$ cat config.mk
export PLATFORM = asap7
export DESIGN_NAME = l2_mem_req_bridge_flat
export DESIGN_NICKNAME = d
export VERILOG_FILES = /design/src/rtl/l2_mem_req_bridge_if.sv /design/src/rtl/l2_mem_req_bridge.sv /design/src/flat_wrapper.sv
export SDC_FILE = /design/constraint.sdc
export NUM_CORES = 1
export LEC_CHECK = 0
export ABC_AREA = 1
export BUFFER_PORTS_ARGS = -buffer_cell BUFx2_ASAP7_75t_R
export CORE_ASPECT_RATIO = 0.7
export CORE_UTILIZATION = 47
export CORNER = TC
export CTS_BUF_LIST = BUFx8_ASAP7_75t_R
export CTS_CLUSTER_SIZE = 20
export DETAILED_ROUTE_END_ITERATION = 6
export PLACE_DENSITY = 0.8
export SETUP_SLACK_MARGIN = 20.0
export SLEW_MARGIN = 20
export SYNTH_ARGS = -nofsm -noshare
export SYNTH_HDL_FRONTEND = slang
export SYNTH_SLANG_ARGS = --single-unit
$ cat constraint.sdc
# times in ps, capacitances in fF
create_clock -name clk_i -period 195 [get_ports clk_i]
set_input_delay 0 -clock clk_i [delete_from_list [all_inputs] [get_ports clk_i]]
set_output_delay 0 -clock clk_i [all_outputs]
set_load 2 [all_outputs]
$ cat src/rtl/l2_mem_req_bridge_if.sv
`default_nettype none
// ============================================================================
// Module      : UNICAD_MEM_BUS_64
// Description : 64-bit single-port SRAM bus. Master drives the strobes,
//               address, byte enables and write data. Slave returns read
//               data the cycle after a read strobe.
// Revision    : 1.0 - initial release
// ============================================================================
interface UNICAD_MEM_BUS_64 #(
    parameter int ADDR_W = 12
);
    logic              csn;    // chip select, active-low
    logic              wen;    // write enable, active-low
    logic [7:0]        be;     // byte enables, active-high
    logic [ADDR_W-1:0] add;    // word address
    logic [63:0]       wdata;
    logic [63:0]       rdata;

    modport Master (output csn, wen, be, add, wdata, input rdata);
    modport Slave  (input csn, wen, be, add, wdata, output rdata);
endinterface
`default_nettype wire

$ cat src/rtl/l2_mem_req_bridge.sv
`default_nettype none
// ============================================================================
// Module      : l2_mem_req_bridge
// Description : Initiator-side adapter from a req/gnt request channel and a
//               valid/ready response channel onto the 64-bit L2 SRAM bus.
//               Absorbs the 1-cycle SRAM read latency and buffers responses
//               in a RESP_DEPTH-entry FIFO so backpressure never drops data.
//               Optional macro L2_MEM_ZERO_INIT_EN: after reset, zero-fill the
//               whole SRAM before accepting requests.
// Revision    : 1.0 - initial release
// ============================================================================
module l2_mem_req_bridge #(
    parameter int MEM_ADDR_WIDTH = 12,
    parameter int ADDR_WIDTH     = 32,
    parameter int RESP_DEPTH     = 2
) (
    input  logic                  clk_i,
    input  logic                  rst_ni,
    input  logic                  req_i,
    output logic                  gnt_o,
    input  logic                  we_i,
    input  logic [7:0]            be_i,
    input  logic [ADDR_WIDTH-1:0] addr_i,
    input  logic [63:0]           wdata_i,
    output logic                  rvalid_o,
    input  logic                  rready_i,
    output logic [63:0]           rdata_o,
    output logic                  rwr_o,
    output logic                  init_done_o,
    UNICAD_MEM_BUS_64.Master      mem_master
);

    localparam int                PTR_W     = (RESP_DEPTH > 1) ? $clog2(RESP_DEPTH) : 1;
    localparam int                CNT_W     = $clog2(RESP_DEPTH + 1);
    localparam logic [PTR_W-1:0]  LAST_PTR  = PTR_W'(RESP_DEPTH - 1);
    localparam logic [CNT_W:0]    DEPTH_EXT = (CNT_W + 1)'(RESP_DEPTH);
    localparam logic [CNT_W-1:0]  FULL_CNT  = CNT_W'(RESP_DEPTH);

    // Response FIFO state
    logic [63:0]           r_fifo_data [RESP_DEPTH];
    logic [RESP_DEPTH-1:0] r_fifo_wr;
    logic [PTR_W-1:0]      r_wr_ptr;
    logic [PTR_W-1:0]      r_rd_ptr;
    logic [CNT_W-1:0]      r_cnt;

    // Access issued to the SRAM last cycle; its read data is on the bus now
    logic                  r_inflight;
    logic                  r_wr_q;

    logic                  w_run;        // bridge may grant requests
    logic                  w_init_wr;    // zero-fill write active this cycle
    logic [MEM_ADDR_WIDTH-1:0] w_init_addr;
    logic                  w_push;
    logic                  w_pop;
    logic [CNT_W:0]        w_used;       // credits held after this cycle's pop

    function automatic logic [PTR_W-1:0] f_next_ptr(input logic [PTR_W-1:0] p);
        return (p == LAST_PTR) ? '0 : p + {{(PTR_W-1){1'b0}}, 1'b1};
    endfunction

`ifdef L2_MEM_ZERO_INIT_EN
    typedef enum logic [0:0] {
        ST_INIT = 1'b0,
        ST_RUN  = 1'b1
    } state_t;

    state_t                    r_state;
    logic [MEM_ADDR_WIDTH-1:0] r_init_addr;
    logic                      r_init_done;

    // Zero-fill sequencer: one word per cycle, then RUN until the next reset
    always_ff @(posedge clk_i or negedge rst_ni) begin
        if (!rst_ni) begin
            r_state     <= ST_INIT;
            r_init_addr <= '0;
            r_init_done <= 1'b0;
        end else begin
            case (r_state)
                ST_INIT: begin
                    r_init_addr <= r_init_addr + {{(MEM_ADDR_WIDTH-1){1'b0}}, 1'b1};
                    if (&r_init_addr) begin
                        r_state     <= ST_RUN;
                        r_init_done <= 1'b1;
                    end
                end
                default: begin
                    r_state <= ST_RUN;
                end
            endcase
        end
    end

    // Reset is folded in so the SRAM sees an idle bus while rst_ni is low
    assign w_init_wr   = rst_ni && (r_state == ST_INIT);
    assign w_run       = rst_ni && (r_state == ST_RUN);
    assign w_init_addr = r_init_addr;
    assign init_done_o = r_init_done;
`else
    assign w_init_wr   = 1'b0;
    assign w_run       = rst_ni;
    assign w_init_addr = '0;
    assign init_done_o = 1'b1;
`endif

    // Credit check: buffered + in flight, less what leaves this cycle
    assign w_pop  = rvalid_o && rready_i;
    assign w_push = r_inflight;
    assign w_used = {1'b0, r_cnt}
                  + {{CNT_W{1'b0}}, r_inflight}
                  - {{CNT_W{1'b0}}, w_pop};
    assign gnt_o  = w_run && req_i && (w_used < DEPTH_EXT);

    // SRAM drive; wen is held high whenever no write is actually strobed
    assign mem_master.csn   = w_init_wr ? 1'b0  : ~gnt_o;
    assign mem_master.wen   = w_init_wr ? 1'b0  : ~(gnt_o & we_i);
    assign mem_master.be    = w_init_wr ? 8'hFF : be_i;
    assign mem_master.wdata = w_init_wr ? 64'h0 : wdata_i;
    assign mem_master.add   = w_init_wr ? w_init_addr : addr_i[MEM_ADDR_WIDTH+2:3];

    // Response head comes straight from FIFO registers
    assign rvalid_o = (r_cnt != '0);
    assign rdata_o  = r_fifo_data[r_rd_ptr];
    assign rwr_o    = r_fifo_wr[r_rd_ptr];

    // In-flight tracking, response capture and FIFO pointer/count update
    always_ff @(posedge clk_i or negedge rst_ni) begin
        if (!rst_ni) begin
            r_inflight <= 1'b0;
            r_wr_q     <= 1'b0;
            r_wr_ptr   <= '0;
            r_rd_ptr   <= '0;
            r_cnt      <= '0;
            r_fifo_wr  <= '0;
            for (int i = 0; i < RESP_DEPTH; i++) begin
                r_fifo_data[i] <= '0;
            end
        end else begin
            r_inflight <= gnt_o;
            r_wr_q     <= we_i;
            if (w_push) begin
                r_fifo_data[r_wr_ptr] <= r_wr_q ? 64'h0 : mem_master.rdata;
                r_fifo_wr[r_wr_ptr]   <= r_wr_q;
                r_wr_ptr              <= f_next_ptr(r_wr_ptr);
            end
            if (w_pop) begin
                r_rd_ptr <= f_next_ptr(r_rd_ptr);
            end
            case ({w_push, w_pop})
                2'b10:   r_cnt <= r_cnt + {{(CNT_W-1){1'b0}}, 1'b1};
                2'b01:   r_cnt <= r_cnt - {{(CNT_W-1){1'b0}}, 1'b1};
                default: r_cnt <= r_cnt;
            endcase
        end
    end

`ifndef SYNTHESIS
    // Simulation-only checks of FIFO occupancy and configuration
    always_ff @(posedge clk_i) begin
        if (rst_ni) begin
            assert (!(w_push && (r_cnt == FULL_CNT)))
                else $error("l2_mem_req_bridge: push into full response FIFO");
            assert (!(w_pop && (r_cnt == '0)))
                else $error("l2_mem_req_bridge: pop from empty response FIFO");
            assert (RESP_DEPTH >= 2)
                else $error("l2_mem_req_bridge: RESP_DEPTH must be at least 2");
        end
    end
`endif

endmodule
`default_nettype wire

$ cat src/flat_wrapper.sv
// flat-port wrapper written by rule: the top's interface ports become plain ports
module l2_mem_req_bridge_flat 
#(
    parameter int MEM_ADDR_WIDTH = 12,
    parameter int ADDR_WIDTH     = 32,
    parameter int RESP_DEPTH     = 2
)
  (clk_i, rst_ni, req_i, gnt_o, we_i, be_i, addr_i, wdata_i, rvalid_o, rready_i, rdata_o, rwr_o, init_done_o, mem_master_csn, mem_master_wen, mem_master_be, mem_master_add, mem_master_wdata, mem_master_rdata);
  UNICAD_MEM_BUS_64 #(.ADDR_W((12))) mem_master_i ();
  input  logic clk_i;
  input  logic rst_ni;
  input  logic req_i;
  output logic gnt_o;
  input  logic we_i;
  input  logic [7:0] be_i;
  input  logic [ADDR_WIDTH-1:0] addr_i;
  input  logic [63:0] wdata_i;
  output logic rvalid_o;
  input  logic rready_i;
  output logic [63:0] rdata_o;
  output logic rwr_o;
  output logic init_done_o;
  output wire logic [$bits(mem_master_i.csn)-1:0] mem_master_csn;
  output wire logic [$bits(mem_master_i.wen)-1:0] mem_master_wen;
  output wire logic [$bits(mem_master_i.be)-1:0] mem_master_be;
  output wire logic [$bits(mem_master_i.add)-1:0] mem_master_add;
  output wire logic [$bits(mem_master_i.wdata)-1:0] mem_master_wdata;
  input wire logic [$bits(mem_master_i.rdata)-1:0] mem_master_rdata;
  assign mem_master_csn = mem_master_i.csn;
  assign mem_master_wen = mem_master_i.wen;
  assign mem_master_be = mem_master_i.be;
  assign mem_master_add = mem_master_i.add;
  assign mem_master_wdata = mem_master_i.wdata;
  assign mem_master_i.rdata = mem_master_rdata;
  l2_mem_req_bridge #(.MEM_ADDR_WIDTH(MEM_ADDR_WIDTH), .ADDR_WIDTH(ADDR_WIDTH), .RESP_DEPTH(RESP_DEPTH)) u_core (.clk_i(clk_i), .rst_ni(rst_ni), .req_i(req_i), .gnt_o(gnt_o), .we_i(we_i), .be_i(be_i), .addr_i(addr_i), .wdata_i(wdata_i), .rvalid_o(rvalid_o), .rready_i(rready_i), .rdata_o(rdata_o), .rwr_o(rwr_o), .init_done_o(init_done_o), .mem_master(mem_master_i));
endmodule
==> results.cfg, run 1 <==
[outcome]
status = complete, but fails checks
violations = setup timing

[sta]
whs_ps = 0.0405
worstMarginPinSlew_ps = 190
min_period_ps = 268
setup_viol_count_final = 200
rsz0062_at_grt = true
finalWorstSetupSlack_ps = -73.1
relSlewSlack_pct = 40.8
fin_skew_ps = 4.44
drv_slew = 0
hold_viol_final = 0
timing.fmax_ghz = 3.73
period_share_pct = 137

[cts]
h-tree-depth = 4
cts_buffer_depth = 2
cts_root_buf = BUFx8
cts_made_buffers = 17
clock_latency_ps = 63
path_clk_slew_ps = 16
cts_tree = done
cts_num_sinks = 136

[routing]
ant_nets = 0
drt-m2-wl_um = 942
drc = 0
wl_m4_um = 385
drt_pass1_iterations = 4
drt-total-wl_um = 2850
drt_iter0_drc = 180
wl_per_cell_um = 2.10
wl_m3_um = 1360
via_per_inst = 6.68
vias = 9049

[placement]
io_buffers = 137
place_congestion = 0.547
dpl.hpwl_um = 1620

[floorplan]
fp.dieArea_um2 = 301
initial_core_util_pct = 47.6
io-pin-count = 327
die_h_um = 14.8
core_um2 = 232
die_w_um = 20.3
rows = 47

[global_routing]
grt_pass1_wl_um = 4390
grt_overflow = 0
grt_util_all_layers_pct = 11.6
grt_pass1_vias = 8481
grt_start_max_net_pins = 73

[power_and_ir_drop]
ir_drop_uv = 12200
cellLeakagePower_nw = 132
p_per_area_nw_per_um2 = 30600
power_w = 0.00487

[logic_synthesis]
synth.avg_cell_area_um2 = 0.134
yosysSeqAreaShare_pct = 46.7
synthArstFlopShare_pct = 100
netlist_instances = 823
syn_area_um2 = 110
synth_seq_cells = 136
synthDistinctLibCells = 18
ys.flop_type = DFFASRHQNx1
synth_warnings = 1
synth.area.top_cells = DFFASRHQNx1 47%, AO21x1 15%, NOR2x1 10%, BUFx2 7.5%, OAI21x1 7.1%
yosysTopAreaCell = DFFASRHQNx1
synth_top_area_share_pct = 46.7

[final_layout]
drive_gt1_share_pct = 43.9
area_delta_synth_final_pct = 43.9
final_nets = 1421
n_fill_cell = 954
final_util_pct = 68.5
diodes = 0

[worst_setup_path]
cp.arrival_ps = 268
crit_fanout = 28
cp-start-kind = flop
required_ps = 195
worstSetupEndpointType = output pin
critPathKind = reg2out

[worst_hold_path]
hold_path_class = in2out

[run]
drv_cap = 0
[worst paths after layout]
| check | from | end | slack, ps | depth (start not counted) |
|---|---|---|---|---|
| worst max-delay path | u_core.r_rd_ptr | rdata_o[41] | -73 | 5 |
| worst min-delay path | wdata_i[59] | mem_master_wdata[59] | 0.04 | 0 |
| worst max register to register | u_core.r_inflight | u_core.r_fifo_data[119] | -29 | 7 |
| worst min register to register | u_core.r_fifo_data[104] | u_core.r_fifo_data[104] | 68 | 2 |
| max in group asynchronous | rst_ni | u_core.r_fifo_data[20] | 114 | 5 |
| min in group asynchronous | rst_ni | u_core.r_fifo_data[119] | 10 | 5 |
[synthesized netlist by cell type (2+ instances only)]
cell type / number
AND2x2: 3
AO21x1: 195
BUFx12f: 5
BUFx2: 113
BUFx3: 24
DFFASRHQNx1: 136
INVx1: 70
NAND2x1: 67
NAND3x1: 2
NOR2x1: 132
OAI21x1: 67
XOR2x2: 3
[final cells by class]
class | count | area [um^2] | share of cell area, %
Sequential cell | 136 | 51.6 | 32.5
Multi-Input combinational cell | 472 | 49.5 | 31.2
Timing Repair Buffer | 413 | 41.5 | 26.1
Tie cell | 137 | 5.99 | 3.77
Inverter | 71 | 3.28 | 2.07
Clock buffer | 18 | 3.15 | 1.98
Tap cell | 94 | 2.74 | 1.73
Clock inverter | 14 | 1.02 | 0.643
[registers in the layout, indices dropped and copies added, names as in the netlist]
name                count
u_core.r_cnt            2
u_core.r_fifo_data    128
u_core.r_fifo_wr        2
u_core.r_inflight       1
u_core.r_rd_ptr         1
u_core.r_wr_ptr         1
u_core.r_wr_q           1
[repair_timing]
action	in CTS	in global routing
gates resized for setup	208	25
gates cloned	25	0
hold buffers	176	4
setup buffers	16	2
setup endpoints to repair	202	203
hold endpoints to repair	269	5
pin swaps	27	13
[routing by layer]
| layer | up-vias | global-route usage (%) |
|---|---|---|
| M1 | 3243 | - |
| M3 | 712 | 23.1 |
| M5 | 70 | 2.50 |
| M6 | 4 | 2.16 |
| M2 | 4829 | 26.4 |
| M7 | - | 0 |
| M4 | 191 | 3.36 |
[cell families after synthesis]
group                     count (synthesis)  share of synthesized area, %
DFF                                     136                          46.7
AOI/OAI and AO/OA                       263                          22.7
other                                     1                        0.0397
buffers and inverters                   214                          13.5
xor gates and xnor gates                  4                         0.582
and+or+nand+nor                         205                          16.4
[cell usage in the layout, fill, tap and decap left out]
| master | synthesis | final |
|---|---|---|
| BUFx2 | 113 | 280 |
| AO21x1 | 195 | 195 |
| TIEHIx1 | 1 | 137 |
| DFFASRHQNx1 | 136 | 136 |
| NOR2x2 | 0 | 86 |
| INVx1 | 70 | 69 |
| OAI21x1 | 67 | 67 |
| NAND2x1 | 67 | 55 |
| BUFx3 | 24 | 48 |
| NOR2x1 | 132 | 46 |
| BUFx12f | 5 | 40 |
| BUFx6f | 1 | 32 |
| BUFx8 | 0 | 18 |
| NAND2x2 | 1 | 13 |
| BUFx4f | 0 | 11 |
| INVx2 | 0 | 6 |
| INVx5 | 0 | 4 |
| INVx4 | 0 | 3 |
| XOR2x2 | 3 | 3 |
| NAND3x1 | 2 | 2 |
| AND2x2 | 3 | 2 |
| INVx3 | 1 | 2 |
| AOI21x1 | 1 | 1 |
| AND2x4 | 0 | 1 |
| INVx6 | 0 | 1 |
| XNOR2x2 | 1 | 1 |
| BUFx4 | 0 | 1 |
| BUFx16f | 0 | 1 |
[where the power goes]
| group | internal, W | switching (W) | total, W |
|---|---|---|---|
| clock network | 0.000338 | 0.000331 | 0.000669 |
| registers | 0.00129 | 0.000228 | 0.00152 |
| logic | 0.00134 | 0.00133 | 0.00267 |
[worst max-delay path, cell delays in order (launching register included)]
cell         delay (ps)
DFFASRHQNx1          59
BUFx6f               25
BUFx16f              24
NOR2x2               22
AO21x1               25
BUFx2                22
[stage by stage]
step	worst slack, ps	setup TNS (ps)	std cells	cell area, um^2
5_1_grt	-75.6	-7321	1355	159
6_report	-73.1	-6062	1355	159
4_1_cts	-57.9	-5443	1349	157
3_5_place_dp	-19.2	-1610	1100	126
3_3_place_gp	-16.9	-1481	1100	126
2_1_floorplan	-2.76	-94.8	959	119
No activity file was read; power rests on OpenSTA's default activity.
==> run 2: changes to the inputs <==
--- a/config.mk
+++ b/config.mk
@@ -5,7 +5,6 @@
 export SDC_FILE = /design/constraint.sdc
 export NUM_CORES = 1
 export LEC_CHECK = 0
-export ABC_AREA = 1
 export BUFFER_PORTS_ARGS = -buffer_cell BUFx2_ASAP7_75t_R
 export CORE_ASPECT_RATIO = 0.7
 export CORE_UTILIZATION = 47
@@ -13,6 +12,7 @@
 export CTS_BUF_LIST = BUFx8_ASAP7_75t_R
 export CTS_CLUSTER_SIZE = 20
 export DETAILED_ROUTE_END_ITERATION = 6
+export MAX_ROUTING_LAYER = M5
 export PLACE_DENSITY = 0.8
 export SETUP_SLACK_MARGIN = 20.0
 export SLEW_MARGIN = 20
==> run 2 against run 1 <==
The run still ends with setup timing unresolved. Combinational power down 5%. Cell count shrank 3.2%. Worst setup slack gained 11 ps. Sequential power shrank 5%. Global-route usage rose by 2.8 points. Critical endpoint is now rdata_o[21]. Largest power group unchanged.
==> results.cfg, run 2 <==
[cts]
cts_tree = done
cts_made_buffers = 17
cts_root_buf = BUFx8
cts_buffer_depth = 2
h-tree-depth = 4
path_clk_slew_ps = 17
cts_num_sinks = 136
clock_latency_ps = 63

[routing]
via_per_inst = 6.80
wl_per_cell_um = 2.11
drt-m2-wl_um = 961
wl_m4_um = 437
vias = 8918
drt_iter0_drc = 226
drt_pass1_iterations = 4
ant_nets = 0
drc = 0
wl_m3_um = 1280
routed.top_layer = M5
drt-total-wl_um = 2770

[worst_setup_path]
ff2ff_path_depth = 8
worstSetupEndpointType = output pin
r2r_slack_ps = -59
cp-endpoint = rdata_o[21]
required_ps = 195
cp-start-kind = flop
critPathKind = reg2out
cp.arrival_ps = 257
timing.rr.end = u_core.r_fifo_data[41]
r2r-start = u_core.r_inflight
crit_fanout = 12
critPathLaunch = u_core.r_rd_ptr

[final_layout]
final_nets = 1377
area_delta_synth_final_pct = 34.1
n_fill_cell = 1078
reg_top3 = u_core.r_fifo_data x128, u_core.r_cnt x2, u_core.r_fifo_wr x2
drive_gt1_share_pct = 46.4
regMostFlops = u_core.r_fifo_data
largest_reg_flops = 128
final_cell_mix = 247 x BUFx2, 137 x TIEHIx1, 136 x DFFASRHQNx1
diodes = 0
final_cell_area_um2 = 147
stdcell_count = 1311
final_util_pct = 63.8
final_common_cell = BUFx2

[logic_synthesis]
synth.avg_cell_area_um2 = 0.133
netlist_instances = 828
synth.area.top_cells = DFFASRHQNx1 47%, BUFx2 7.6%, AO21x2 7.4%, OA21x2 6.3%, AND4x1 5.9%
yosysSeqAreaShare_pct = 46.9
yosysTopAreaCell = DFFASRHQNx1
synth_seq_cells = 136
synth_warnings = 1
synth_top_area_share_pct = 46.9
ys.flop_type = DFFASRHQNx1
ys_top_cells_by_count = 136 x DFFASRHQNx1, 130 x INVx1, 114 x BUFx2
synthArstFlopShare_pct = 100
synthDistinctLibCells = 24
syn_area_um2 = 110
synth_most_common_cell = DFFASRHQNx1

[sta]
relSlewSlack_pct = 32.0
fin_skew_ps = 4.55
finalWorstSetupSlack_ps = -62.4
worstMarginPinSlew_ps = 218
timing.fmax_ghz = 3.89
min_period_ps = 257
period_share_pct = 132
drv_slew = 0
hold_viol_final = 0
setup_viol_count_final = 201
rsz0062_at_grt = true

[floorplan]
die_w_um = 20.3
initial_core_util_pct = 47.6
fp.dieArea_um2 = 300
io-pin-count = 327
die_h_um = 14.8
core_um2 = 231
rows = 47

[placement]
place_inst = 1090
post-place-ws_ps = -18.5
dpl.hpwl_um = 1630
place_area_um2 = 122
place_congestion = 0.610
io_buffers = 137

[power_and_ir_drop]
ir_drop_uv = 8840
p_per_area_nw_per_um2 = 31800
power_w = 0.00469
cellLeakagePower_nw = 121

[global_routing]
grt_pass1_vias = 8389
grt_pass1_wl_um = 4220
grt_util_all_layers_pct = 14.4
grt_overflow = 0
grt_start_max_net_pins = 80

[worst_hold_path]
hold_path_class = in2out

[outcome]
violations = setup timing
status = complete, but fails checks

[run]
drv_cap = 0
[run 2: critical path, cell delays in order, from the launching register on]
cell,delay [ps]
DFFASRHQNx1,71
BUFx6f,31
BUFx6f,26
NAND2x1,17
OA21x2,23
BUFx2,20
[run 2: through the flow]
step	TNS (ps)	hold WS [ps]
after floorplan	-979	-21.2
after global placement	-1139	0.0472
after detailed placement	-1614	0.0472
after CTS	-9731	0.0472
after global routing	-11393	0.0192
final	-10168	0.0407
[run 2: cells by family after synthesis]
kind of cell,after synthesis,share of synthesized area [%]
AOI/OAI and AO/OA,199,17.8
and+or+nand+nor,208,17.6
DFF,136,46.9
other,1,0.0398
xor gates and xnor gates,3,0.438
buffers and inverters,281,17.2
[run 2: how the worst min path moves through the flow]
stage                start                   end  slack [ps]  cells after the start
2_1_floorplan       rst_ni       u_core.r_cnt[0]         -21                      0
3_3_place_gp     addr_i[3]     mem_master_add[0]        0.05                      0
3_5_place_dp     addr_i[3]     mem_master_add[0]        0.05                      0
4_1_cts          addr_i[3]     mem_master_add[0]        0.05                      0
5_1_grt        wdata_i[26]  mem_master_wdata[26]        0.02                      0
6_report         addr_i[3]     mem_master_add[0]        0.04                      0
[run 2: area by class of cell]
class | instances | area, um^2 | area share [%]
Sequential cell | 136 | 51.6 | 35.0
Inverter | 131 | 5.83 | 3.96
Tap cell | 94 | 2.74 | 1.86
Clock inverter | 14 | 1.41 | 0.960
Timing Repair Buffer | 369 | 36.6 | 24.8
Clock buffer | 18 | 3.15 | 2.14
Tie cell | 137 | 5.99 | 4.07
Multi-Input combinational cell | 411 | 39.9 | 27.1
Timing Repair inverter | 1 | 0.146 | 0.0990
[run 2: per-layer routing]
| layer | vias up | track usage, % |
|---|---|---|
| M5 | 0 | 2.36 |
| M7 | - | - |
| M6 | 0 | - |
| M3 | 757 | 21.5 |
| M4 | 245 | 4.59 |
| M2 | 4690 | 25.8 |
| M1 | 3226 | - |
[run 2: where the power goes]
group	switching [W]	internal [W]	leakage [nW]
sequential	0.000197	0.00125	21.6
clock	0.000351	0.000346	5.69
combinational	0.00115	0.00139	94.2
total	0.00170	0.00299	121
[run 2: what timing repair did]
item | 4_1_cts | 5_1_grt
endpoints found under the hold margin | 269 | 11
endpoints found under the setup margin | 204 | 204
pin swaps | 29 | 45
gates cloned | 20 | 3
hold buffers | 138 | 1
resized for setup | 122 | 30
setup buffers | 23 | 4
==> run 3: changes to the inputs <==
--- a/config.mk
+++ b/config.mk
@@ -14,7 +14,6 @@
 export DETAILED_ROUTE_END_ITERATION = 6
 export MAX_ROUTING_LAYER = M5
 export PLACE_DENSITY = 0.8
-export SETUP_SLACK_MARGIN = 20.0
 export SLEW_MARGIN = 20
 export SYNTH_ARGS = -nofsm -noshare
 export SYNTH_HDL_FRONTEND = slang
==> run 3 against run 2 <==
The run still ends with setup timing unresolved. Clock power shrank 0.9%. Flip-flop and latch count is the same. Total power grew 2.8%. Critical path depth is the same. Maximum frequency shrank 0.42%. Worst hold slack is essentially flat. Worst setup slack lost 1.1 ps. Critical path type unchanged. Critical endpoint is now gnt_o. Largest cell class unchanged. Highest routed layer unchanged.
==> results.cfg, run 3 (synthesis results as in run 2) <==
[global_routing]
grt_pass1_wl_um = 4290
grt_overflow = 0
grt_util_all_layers_pct = 14.8
grt_start_max_net_pins = 60
grt_pass1_vias = 8307

[floorplan]
die_h_um = 14.8
core_um2 = 231
die_w_um = 20.3
fp.dieArea_um2 = 300
io-pin-count = 327
rows = 47
initial_core_util_pct = 47.6

[sta]
min_period_ps = 258
relSlewSlack_pct = 51.9
fin_skew_ps = 3.91
finalWorstSetupSlack_ps = -63.5
setup_viol_count_final = 200
rsz0062_at_grt = true
timing.fmax_ghz = 3.87
period_share_pct = 133
hold_viol_final = 0
drv_slew = 0
setup_tns_ps = -7308
worstMarginPinSlew_ps = 154

[cts]
h-tree-depth = 4
cts_root_buf = BUFx8
cts_buffer_depth = 2
cts_made_buffers = 17
clock_latency_ps = 62
path_clk_slew_ps = 16
cts_num_sinks = 136
cts_tree = done

[placement]
dpl.hpwl_um = 1620
io_buffers = 137
place_inst = 1088
place_congestion = 0.583

[run]
drv_cap = 0

[power_and_ir_drop]
ir_drop_uv = 9320
cellLeakagePower_nw = 124
seqPwrFrac_pct = 30.5
power_w = 0.00482
switching_power_w = 0.00174
sw_frac_of_total_pct = 36.1
power_frac_comb_pct = 55.2
p_per_area_nw_per_um2 = 32400
clkPwrFrac_pct = 14.3
p_int_w = 0.00308

[worst_setup_path]
critPathKind = reg2out
required_ps = 195
worstSetupEndpointType = output pin
cp-start-kind = flop
cp.arrival_ps = 258
crit_fanout = 4

[routing]
drc = 0
via_per_inst = 6.84
drt_pass1_iterations = 4
wl_per_cell_um = 2.12
drt_iter0_drc = 269
ant_nets = 0
drt-total-wl_um = 2780
vias = 8954

[final_layout]
reg_top3 = u_core.r_fifo_data x128, u_core.r_cnt x2, u_core.r_fifo_wr x2
diodes = 0
n_fill_cell = 1089
drive_gt1_share_pct = 47.6
largest_reg_flops = 128
stdcell_count = 1310
regMostFlops = u_core.r_fifo_data
final_common_cell = BUFx2
final_nets = 1377
area_delta_synth_final_pct = 35.3
final_cell_mix = 241 x BUFx2, 137 x TIEHIx1, 136 x DFFASRHQNx1

[outcome]
violations = setup timing
status = complete, but fails checks

[worst_hold_path]
hold_path_class = in2out
## run 3: repair_timing
action | in CTS | in global routing
gates cloned | 25 | 0
setup buffers | 25 | 3
endpoints found under the hold margin | 269 | 1
hold buffers | 139 | 1
endpoints found under the setup margin | 197 | 200
pin swaps | 77 | 2
## run 3: cell type report
| type | instances | area, um^2 | area share (%) |
|---|---|---|---|
| multi-input combinational | 410 | 40.5 | 27.3 |
| timing repair buffer | 370 | 37.6 | 25.3 |
| tie | 137 | 5.99 | 4.03 |
| clock buffer | 19 | 3.32 | 2.24 |
| clock inverter | 12 | 0.948 | 0.637 |
| tap | 94 | 2.74 | 1.84 |
| sequential | 136 | 51.6 | 34.7 |
| inverter | 131 | 5.83 | 3.92 |
| timing repair inverter | 1 | 0.117 | 0.0785 |
## run 3: metal layers
layer	wire length, um	GRT usage (%)	vias to the layer above
M7	0	-	-
M4	445	4.23	251
M6	0	-	0
M1	-	-	3224
M3	1240	21.5	761
M5	110	2.66	0
M2	988	27.5	4718
## run 3: final timing paths
path	start	endpoint	slack (ps)	cells after the start
max	u_core.r_inflight	gnt_o	-63	5
min	wdata_i[22]	mem_master_wdata[22]	0.04	0
max reg2reg	u_core.r_inflight	u_core.r_fifo_data[71]	-38	7
min reg2reg	u_core.r_fifo_wr[0]	u_core.r_fifo_wr[0]	66	1
max in group asynchronous	rst_ni	u_core.r_fifo_data[24]	118	4
min in group asynchronous	rst_ni	u_core.r_fifo_data[62]	14	4
## run 3: power groups by stage
stage          registers (W)  logic [W]  clock network [W]
2_1_floorplan        0.00144    0.00173                  0
3_3_place_gp         0.00146    0.00214                  0
3_5_place_dp         0.00146    0.00216                  0
4_1_cts              0.00146    0.00257           0.000691
5_1_grt              0.00149    0.00277           0.000718
6_report             0.00147    0.00266           0.000691
## run 3: stage by stage
stage	hold slack, ps	worst slack (ps)	cell area, um^2	utilization [%]
2_1_floorplan	-21.2	-13.4	116	-
3_3_place_gp	0.0472	-10.1	121	52.4
3_5_place_dp	0.0472	-12.5	121	52.4
4_1_cts	0.0472	-64.6	147	63.8
5_1_grt	0.0211	-73.5	149	64.4
6_report	0.0407	-63.5	149	64.4
## run 3: worst max-delay path, stage by stage (launching register included)
cell	delay, ps
DFFASRHQNx1	61
BUFx3	27
OA21x2	25
AO21x2	33
AND3x2	26
BUFx2	23
